$ cat src/rtl/pq_sched.sv
// Round-robin enqueue scheduler and head-exposing consumer port for a shared
// shift-register priority queue, with power-up reset sequencing and drain-flush.
package pq_pkg;
    localparam int unsigned KEY_WIDTH = 8;
    localparam int unsigned VAL_WIDTH = 8;
endpackage

module pq_sched #(
    parameter int unsigned N_REQ = 4,
    parameter int unsigned DEPTH = 8,
    parameter int unsigned KW    = pq_pkg::KEY_WIDTH,
    parameter int unsigned VW    = pq_pkg::VAL_WIDTH
) (
    input  logic                             clk,
    input  logic                             rst,
    input  logic [N_REQ-1:0]                 req_valid,
    input  logic [N_REQ*(KW+VW)-1:0]         req_kv,
    output logic [N_REQ-1:0]                 req_ready,
    output logic                             out_valid,
    output logic [KW+VW-1:0]                 out_kv,
    input  logic                             out_ready,
    input  logic                             flush,
    output logic                             busy,
    output logic [$clog2(DEPTH+1)-1:0]       occ,
    output logic                             err,
    output logic                             pq_rst,
    output logic                             pq_enq,
    output logic                             pq_deq,
    output logic [KW+VW-1:0]                 pq_kvi,
    input  logic [KW+VW-1:0]                 pq_kvo,
    input  logic                             pq_empty,
    input  logic                             pq_full
);

    localparam int unsigned EW = KW + VW;
    localparam int unsigned OW = $clog2(DEPTH + 1);
    localparam int unsigned PW = $clog2(N_REQ);

    typedef enum logic [1:0] {
        S_INIT  = 2'd0,
        S_RUN   = 2'd1,
        S_FLUSH = 2'd2
    } state_t;

    state_t          r_state;
    state_t          w_state_nxt;
    logic            r_init_cnt;
    logic [PW-1:0]   r_rr;
    logic [OW-1:0]   r_occ;
    logic            r_err;

    logic [EW-1:0]   w_kv [N_REQ];
    logic            w_win_found;
    logic [PW-1:0]   w_win_idx;
    logic [PW-1:0]   w_cand;
    logic            w_head_ok;
    logic            w_take;
    logic            w_enq_ok;

    // Unpack the flat requester bus into per-requester entries.
    for (genvar g = 0; g < int'(N_REQ); g++) begin : g_unpack
        assign w_kv[g] = req_kv[g*EW +: EW];
    end

    // Cyclic search from r_rr; walking backwards leaves the nearest requester last.
    always_comb begin
        w_win_found = 1'b0;
        w_win_idx   = '0;
        w_cand      = '0;
        for (int k = int'(N_REQ) - 1; k >= 0; k--) begin
            w_cand = PW'((int'(r_rr) + k) % int'(N_REQ));
            if (req_valid[w_cand]) begin
                w_win_found = 1'b1;
                w_win_idx   = w_cand;
            end
        end
    end

    assign w_head_ok = !pq_empty && !flush;
    assign w_take    = w_head_ok && out_ready;
    assign w_enq_ok  = !flush && (!pq_full || w_take);

    // Next state and queue/handshake controls.
    always_comb begin
        w_state_nxt = r_state;
        pq_rst      = 1'b0;
        pq_enq      = 1'b0;
        pq_deq      = 1'b0;
        req_ready   = '0;
        out_valid   = 1'b0;
        busy        = 1'b0;
        case (r_state)
            S_INIT: begin
                pq_rst = 1'b1;
                busy   = 1'b1;
                if (r_init_cnt) begin
                    w_state_nxt = S_RUN;
                end
            end
            S_RUN: begin
                out_valid = w_head_ok;
                pq_deq    = w_take;
                if (w_enq_ok && w_win_found) begin
                    req_ready = N_REQ'(1) << w_win_idx;
                    pq_enq    = 1'b1;
                end
                if (flush) begin
                    w_state_nxt = S_FLUSH;
                end
            end
            S_FLUSH: begin
                busy   = 1'b1;
                pq_deq = !pq_empty;
                if (pq_empty && (r_occ == '0)) begin
                    w_state_nxt = S_RUN;
                end
            end
            default: begin
                w_state_nxt = S_INIT;
                pq_rst      = 1'b1;
                busy        = 1'b1;
            end
        endcase
    end

    assign pq_kvi = w_kv[w_win_idx];
    assign out_kv = pq_kvo;
    assign occ    = r_occ;
    assign err    = r_err;

    always_ff @(posedge clk or negedge rst) begin
        if (!rst) begin
            r_state    <= S_INIT;
            r_init_cnt <= 1'b0;
        end else begin
            r_state    <= w_state_nxt;
            r_init_cnt <= (r_state == S_INIT) ? (r_init_cnt + 1'b1) : 1'b0;
        end
    end

    always_ff @(posedge clk or negedge rst) begin
        if (!rst) begin
            r_rr <= '0;
        end else if (pq_enq) begin
            r_rr <= (w_win_idx == PW'(N_REQ - 1)) ? '0 : (w_win_idx + PW'(1));
        end
    end

    // Occupancy tracking; a step past 0 or DEPTH leaves occ alone and flags err.
    always_ff @(posedge clk or negedge rst) begin
        if (!rst) begin
            r_occ <= '0;
            r_err <= 1'b0;
        end else begin
            case ({pq_enq, pq_deq})
                2'b10: begin
                    if (r_occ == OW'(DEPTH)) r_err <= 1'b1;
                    else                     r_occ <= r_occ + OW'(1);
                end
                2'b01: begin
                    if (r_occ == '0) r_err <= 1'b1;
                    else             r_occ <= r_occ - OW'(1);
                end
                default: ;
            endcase
            if ((r_state != S_INIT) &&
                ((pq_full != (r_occ == OW'(DEPTH))) || (pq_empty != (r_occ == '0)))) begin
                r_err <= 1'b1;
            end
        end
    end

endmodule
$ cat config.mk
export PLATFORM = ihp-sg13g2
export DESIGN_NAME = pq_sched
export DESIGN_NICKNAME = d
export VERILOG_FILES = /design/src/rtl/pq_sched.sv
export SDC_FILE = /design/constraint.sdc
export NUM_CORES = 1
export LEC_CHECK = 0
export BUFFER_PORTS_ARGS = -buffer_cell sg13g2_buf_2
export CAP_MARGIN = 15
export CORE_MARGIN = 20
export CORE_UTILIZATION = 41
export DETAILED_ROUTE_END_ITERATION = 16
export MAX_ROUTING_LAYER = Metal4
export PLACE_DENSITY = 0.88
export RECOVER_POWER = 50
export SLEW_MARGIN = 5
export SYNTH_ARGS = -nofsm -noshare
export SYNTH_HDL_FRONTEND = slang
export SYNTH_SLANG_ARGS = --single-unit
$ cat constraint.sdc
create_clock -name clk -period 2.2 [get_ports clk]
set_clock_uncertainty 0.15 [all_clocks]
set_input_delay 0.11 -clock clk [delete_from_list [all_inputs] [get_ports clk]]
set_output_delay 0.11 -clock clk [all_outputs]
set_load 0.05 [all_outputs]
==> metrics, run 1 <==
fin cells 218; num rows 17; worst skew pair latency 170 ps; Total GRT Usage 0.1106; CP required 1940 ps; outcome complete, no violations; Final Cycle Share 0.8637; Crit. End Element output port; area of the multi-input gates 1270 sq um; Max VDD drop 3.259 mV; routability cong. 0.8087; Hold Crit Class primary input to output port; Layout Utilization 0.6370; placed insts 213; vias in the first global route 1,319; CP Data Arrival Time 1640 ps; Layout fillers 245; unrepaired setup endpoints after global routing no; Slew Limit Fails 0; DPL Wire Length 6226 microns; pwr dens 514.1 nW/um^2; core outline area 4503 sq um; Final ANT Viol Nets 0; Cell Chain, Critical Path nor2b_1 > a21oi_1 > a221oi_1 > buf_1 > mux4_1 > buf_2; Max clock buf depth 2; Final min period 1900 ps; postcts setup bufs 0; Fmax 526.3 MHz; Worst Setup Start Kind register; Final nets 310; clock-pin slew on the worst setup and hold paths 40 ps; root buf cell buf_4; LEAKAGE 121.2 nW; worst-margin pin slew 390.9 ps; worst hold margin 70.04 ps; synth warn 1; Area contributors post-synth mux4_1, dfrbpq_1, buf_1; maxcap violations 0; initial DRC count 112; Worst path max stage delay 320 ps; Synth Area per Inst 16.61 sq um; post-synthesis register bit count 10; final setup TNS 0 ps; most common cell in the netlist buf_1; Metal4 WL 375 microns; Resized Gates After CTS 0; pins over their fanout limit 0; Net Count, Synth 213; io pins 136; initial antenna violation count 0; share of the synthesized area in the top cell type 0.2984; crit-path max FO 7; CP Class register to output port; Initial Util 0.4537; Tapcells 0; critical-path cell with the highest stage delay buf_1; GRT overflow 0; vias 1,295; Final setup viols 0; most common library cells after synthesis buf_1, mux4_1, dfrbpq_1; DRT Wirelength 7069 microns; Syn Std Cell Area 2043 sq um; ANT cells 0; Synth area leader mux4_1; First-pass DRT Iterations 4; Die X 110.6 microns; Residual DRC 0; via/cell ratio 5.940; Synth cell types 27; Post-Synthesis Cells 123; cts hold-fix bufs 2; H-tree depth 1; worst rel slew slack 0.8441; largest net degree at the start of global routing 9; port bufs 103; FF/Latch Area 489.9 sq um; Main synth FF type dfrbpq_1; TritonCTS Buffers 3; clock tree sinks 10; wire per inst 32.43 microns; synth-to-layout area growth 40.41%; CTS tree done; die area 12,230 sq um; Die Span Y 110.6 microns; first-pass GRT wire length 10,320 microns; sequential share of the synthesized area 0.2398; Metal3 wire len 2732 microns; wl on Metal2 3962 microns; Hold Vio Cnt, Final 0; share of layout cells above drive strength 1 0.4817
path summary, 6_finish.rpt:
check	start	endpoint	slack, ps	depth (start not counted)
setup reg to reg	r_state[1]	occ[2]	690	7
hold reg to reg	r_init_cnt	r_init_cnt	100	1
hold / removal	pq_kvo[8]	out_kv[8]	70	0
setup / recovery	r_rr[0]	pq_kvi[6]	300	6
max in group asynchronous	rst	occ[1]	1230	3
min in group asynchronous	rst	err	400	2
logic make-up after synthesis:
| kind of cell | after synthesis | share of synthesized area |
|---|---|---|
| muxes | 16 | 0.2984 |
| and+or+nand+nor | 42 | 0.1865 |
| buffers and inverters | 30 | 0.1385 |
| DFF | 10 | 0.2398 |
| xor gates and xnor gates | 5 | 0.03553 |
| AOI/OAI and AO/OA | 20 | 0.1012 |
cells in the final DEF (no fill, tap or decap), drive strengths merged, types with 4 or more instances in the layout:
| cell type | n |
|---|---|
| nor2b | 4 |
| dfrbpq | 10 |
| o21ai | 7 |
| nor3 | 4 |
| inv | 8 |
| mux4 | 16 |
| buf | 115 |
| a21oi | 8 |
| nor2 | 11 |
| nand3 | 5 |
| and2 | 6 |
| nand2b | 5 |
worst max-delay path: cells and delay by family, from the launching register on:
kind / cells / cell delay [ps]
muxes: 1 / 310
DFF: 1 / 210
and+or+nand+nor: 1 / 130
AOI/OAI and AO/OA: 2 / 350
buffers and inverters: 2 / 470
layout make-up:
class,instances,area share
sequential,10,0.1708
timing repair buffer,114,0.3561
inverter,8,0.01518
multi-input combinational,83,0.4428
clock buffer,3,0.01518
flip-flops by register name, summed over array words and instances (netlist names):
name        cells
err             1
occ             4
r_init_cnt      1
r_rr            2
r_state         2
report_power, final:
group          internal [mW]  switching [mW]
Sequential             0.337          0.0561
Combinational          0.424           0.571
Clock                 0.0499          0.0368
Total                  0.811           0.664
stage by stage:
step / setup WS (ps) / area, sq um / power [mW]
after floorplan: 639.9 / 2043 / 1.204
after global placement: 572.7 / 2805 / 1.377
after detailed placement: 501.8 / 2805 / 1.392
after CTS: 308.9 / 2881 / 1.483
after global routing: 181.4 / 2869 / 1.545
final: 299.8 / 2869 / 1.475
routing by layer:
layer	share of wire	up-vias	GRT usage
Metal1	-	649	-
Metal2	0.56	581	0.2121
Metal3	0.39	65	0.1090
Metal4	0.053	0	0.01135
Metal5	0	-	-
No activity file was read; power rests on OpenSTA's default activity.
==> run 2: changes to the inputs <==
Settings changed: BUFFER_PORTS_ARGS -buffer_cell sg13g2_buf_2 to -buffer_cell sg13g2_buf_1, CORE_UTILIZATION 41 to 25, PLACE_DENSITY 0.88 to unset.
==> run 2 against run 1 <==
  * Routed wire length fell by 12%
  * Sequential share of layout area is 1.3 points higher
  * Count of clock-buffer cells in the layout unchanged
  * Clock power is 2% higher
  * Utilization decreased by 30 points
  * Combinational power decreased by 6.4%
  * Final area down 6.9%
  * Die area up 39%
  * Largest cell class unchanged
==> metrics, run 2 (synthesis results as in run 1) <==
DRT Wirelength 6186 microns; synth-to-layout area growth 30.73%; Sequential Power Share 0.280; worst skew pair latency 170 ps; clock tree sinks 10; pwr dens 530.1 nW/um^2; root buf cell buf_4; unrepaired setup endpoints after global routing no; Residual DRC 0; Max VDD drop 2.321 mV; Worst Setup Start Kind register; First-pass DRT Iterations 4; wire per inst 28.64 microns; CP Class register to output port; CP Data Arrival Time 1570 ps; crit-path max FO 8; placed insts 212; CP required 1940 ps; commonest non-fill, non-tap cells in the layout buf_1, mux4_1, dfrbpq_1, nor2_1, inv_1; Sw Share 0.4612; initial DRC count 55; Crit. End Element output port; fin cells 216; Tapcells 0; Initial Util 0.2604; Fmax 547.3 MHz; worst rel slew slack 0.8680; clock-pin slew on the worst setup and hold paths 40 ps; Final ANT Viol Nets 0; Hold Crit Class primary input to asynchronous set/reset pin; Hold Vio Cnt, Final 0; Pint 0.7626 mW; Die Span Y 130.4 microns; Final Cycle Share 0.8305; Logic pwr share 0.658; worst-margin pin slew 330.9 ps; H-tree depth 1; via/cell ratio 5.514; ANT cells 0; CTS tree done; FF-to-FF path depth 7; vias in the first global route 1,234; worst hold margin 46.40 ps; share of layout cells above drive strength 1 0.04167; io pins 136; TritonCTS Buffers 3; core outline area 7845 sq um; Sw Pwr 0.6529 mW; Clock power frac 0.063; Final nets 308; Resized Gates After CTS 0; commonest non-fill, non-tap cell in the layout buf_1; routability cong. 0.7989; vias 1,191; Max clock buf depth 2; num rows 23; maxcap violations 0; first-pass GRT wire length 8920 microns; LEAKAGE 332.1 nW; DPL Wire Length 5626 microns; Final min period 1827 ps; postcts setup bufs 0; initial antenna violation count 0; port bufs 103; number of flip-flops in the largest register 4; die area 17,000 sq um; outcome complete, no violations; GRT overflow 0; Slew Limit Fails 0; largest net degree at the start of global routing 9; Die X 130.4 microns; Total GRT Usage 0.06617; final setup TNS 0 ps; Layout fillers 535; pins over their fanout limit 0; Final setup viols 0
## run 2: critical path: stages (launching register included)
cell	delay [ps]
dfrbpq_1	210
nor2b_1	130
a21oi_1	50
a221oi_1	270
buf_2	280
mux4_1	270
buf_1	200
## run 2: layer usage
layer   GRT usage  wire, microns  up-vias
Metal5          -              0        -
Metal4          0             19        0
Metal3    0.07298           2705       12
Metal2     0.1232           3460      534
Metal1          -              -      645
## run 2: repair_timing
action                                  in CTS  in global routing
hold buffers                                 1                  0
endpoints found under the hold margin        1                  0
endpoints found under the setup margin       0                  0
## run 2: area by class of cell
type	instances	area, sq um	area share
clock buffer	3	43.55	0.01630
inverter	8	43.55	0.01630
multi-input combinational	83	1270	0.4755
sequential	10	489.9	0.1834
timing repair buffer	112	823.7	0.3084
## run 2: power groups by stage
stage	Clock (mW)	Sequential [mW]	Combinational, mW
detailed placement	0	0.396	0.936
floorplan	0	0.426	0.778
global placement	0	0.395	0.927
CTS	0.0910	0.395	0.940
finish	0.0886	0.396	0.931
global route	0.0980	0.404	0.985
## run 2: final timing paths
kind	start	to	slack (ps)
max in group asynchronous	rst	occ[3]	1610
worst max-delay path	r_rr[0]	pq_kvi[15]	370
worst min register to register	r_init_cnt	r_init_cnt	110
min in group clk	pq_kvo[11]	out_kv[11]	70
worst min-delay path	rst	err	50
worst max register to register	r_state[1]	occ[2]	670
## run 2: metrics by stage
step,instance area [sq um],utilization,power (mW),setup slack [ps]
floorplan,2043,-,1.204,639.9
global placement,2611,0.3328,1.322,592.4
detailed placement,2611,0.3328,1.332,547.3
CTS,2671,0.3404,1.426,352.7
global route,2671,0.3404,1.487,230.2
finish,2671,0.3404,1.416,372.9
==> run 3: changes to the inputs <==
Settings changed: ABC_AREA set to 1.
Clock period 2.2 ns to 1.9 ns, I/O delays scaled along.
==> run 3 against run 2 <==
  * First-iteration DRC count increased by 11%
  * Synthesized area increased by 35%
  * Non-clock buffer count increased by 19
  * Highest routed layer unchanged
==> metrics, run 3 <==
outcome complete, no violations; worst-margin pin slew 242.5 ps; Slew Limit Fails 0; Layout fillers 757; synth-to-layout area growth 38.35%; share of layout cells above drive strength 1 0.1984; Tapcells 0; initial DRC count 61; Synth area leader dfrbpq_1; GRT overflow 0; core outline area 10,680 sq um; vias 1,765; R2R setup slack 470 ps; worst skew pair latency 160 ps; post-synthesis register bit count 10; via/cell ratio 4.796; Final ANT Viol Nets 0; CP Launch Point r_rr[0]; Final nets 460; FF-to-FF path depth 11; Hold Crit Class primary input to output port; Main synth FF type dfrbpq_1; num rows 27; crit-path max FO 7; fin cells 368; Worst Setup Start Kind register; Die X 144.9 microns; commonest non-fill, non-tap cell in the layout buf_1; Max clock buf depth 2; Crit. End Element output port; unrepaired setup endpoints after global routing yes; r2r endpoint occ[1]; CTS tree done; Hold Vio Cnt, Final 0; root buf cell buf_4; share of the synthesized area in the top cell type 0.1782; Final Cycle Share 0.9310; Syn Std Cell Area 2749 sq um; die area 20,980 sq um; largest net degree at the start of global routing 9; Residual DRC 0; crit path to pq_kvi[15]; port bufs 103; DRT Wirelength 7971 microns; ANT cells 0; Hold Startpoint pq_kvo[14]; Final min period 1769 ps; TritonCTS Buffers 3; most common library cells after synthesis nor2b_1, nor2_1, nand2_1; Net Count, Synth 347; Fmax 565.3 MHz; CP Data Arrival Time 1520 ps; clock tree sinks 10; DPL Wire Length 6897 microns; synth warn 1; Post-Synthesis Cells 257; number of flip-flops in the largest register 4; reg2reg start r_rr[0]; initial antenna violation count 0; Total GRT Usage 0.06810; wire per inst 21.66 microns; io pins 136; CP required 1650 ps; CP Class register to output port; Synth cell types 27; First-pass DRT Iterations 4; pins over their fanout limit 0; H-tree depth 1; Initial Util 0.2574; maxcap violations 0; most common cell in the netlist nor2b_1; vias in the first global route 1,742; Die Span Y 144.9 microns; routability cong. 0.7884; Synth Area per Inst 10.70 sq um; commonest non-fill, non-tap cells in the layout buf_1, nor2b_1, nor2_1, nand2_1, nand2_2; first-pass GRT wire length 11,690 microns; Area contributors post-synth dfrbpq_1, nor2b_1, nor2_1; sequential share of the synthesized area 0.1782; clock-pin slew on the worst setup and hold paths 40 ps; Final setup viols 0; placed insts 349; worst rel slew slack 0.9033
-- run 3: kinds of logic (layout without fill, tap and decap cells) --
family / count (synthesis) / count (layout) / synth area share
AND/OR/NAND/NOR: 186 / 186 / 0.5901
AO/OA/AOI/OAI: 10 / 10 / 0.03563
XOR/XNOR: 9 / 9 / 0.04753
buffers and inverters: 42 / 153 / 0.1485
flip-flops: 10 / 10 / 0.1782
-- run 3: worst min path at each step --
stage | slack, ps | endpoint | cells past startpoint
floorplan | 40 | err | 0
global placement | 40 | out_kv[9] | 0
detailed placement | 40 | out_kv[9] | 0
CTS | 40 | out_kv[9] | 0
global route | 40 | out_kv[11] | 0
finish | 40 | out_kv[14] | 0
-- run 3: critical path, stage by stage, from the launching register on --
cell and delay [ps]:
dfrbpq_2 200, buf_8 90, inv_8 30, nand2_2 40, nand2_2 60, inv_2 30
nand2_2 50, nand3_1 40, nand3_1 170, nand3_1 90, buf_2 110, buf_4 120
nor2b_1 40, nor2_1 60, nand2_1 100, buf_8 110
-- run 3: area by class of cell --
| cell class | count | area (sq um) | share of cell area |
|---|---|---|---|
| multi-input combinational | 205 | 1862 | 0.4895 |
| timing repair buffer | 131 | 1283 | 0.3373 |
| sequential | 10 | 491.7 | 0.1293 |
| inverter | 19 | 123.4 | 0.03244 |
| clock buffer | 3 | 43.55 | 0.01145 |
-- run 3: what timing repair did --
item	in CTS	in global routing
setup buffers	3	11
endpoints found under the setup margin	16	18
hold buffers	2	0
pin swaps	1	3
gates resized for setup	3	11
endpoints found under the hold margin	4	0
-- run 3: through the flow --
step	setup TNS [ps]	setup slack (ps)	area [sq um]	hold slack (ps)	util
floorplan	0	232.9	2749	42.01	-
global placement	0	111.0	3565	40.20	0.3338
detailed placement	0	55.02	3565	40.20	0.3338
CTS	0	13.94	3689	40.20	0.3454
global route	-67.48	-25.05	3803	40.36	0.3561
finish	0	131.1	3803	40.04	0.3561
-- run 3: metal layers --
layer	up-vias	routed length, microns	GRT usage
Metal4	0	231	0.0008782
Metal3	41	3887	0.08584
Metal5	-	0	-
Metal2	731	3853	0.1117
Metal1	993	-	-
Power of run 3 is not shown: default switching activity piles up to over one toggle a cycle in this logic, so the estimate is an artifact.
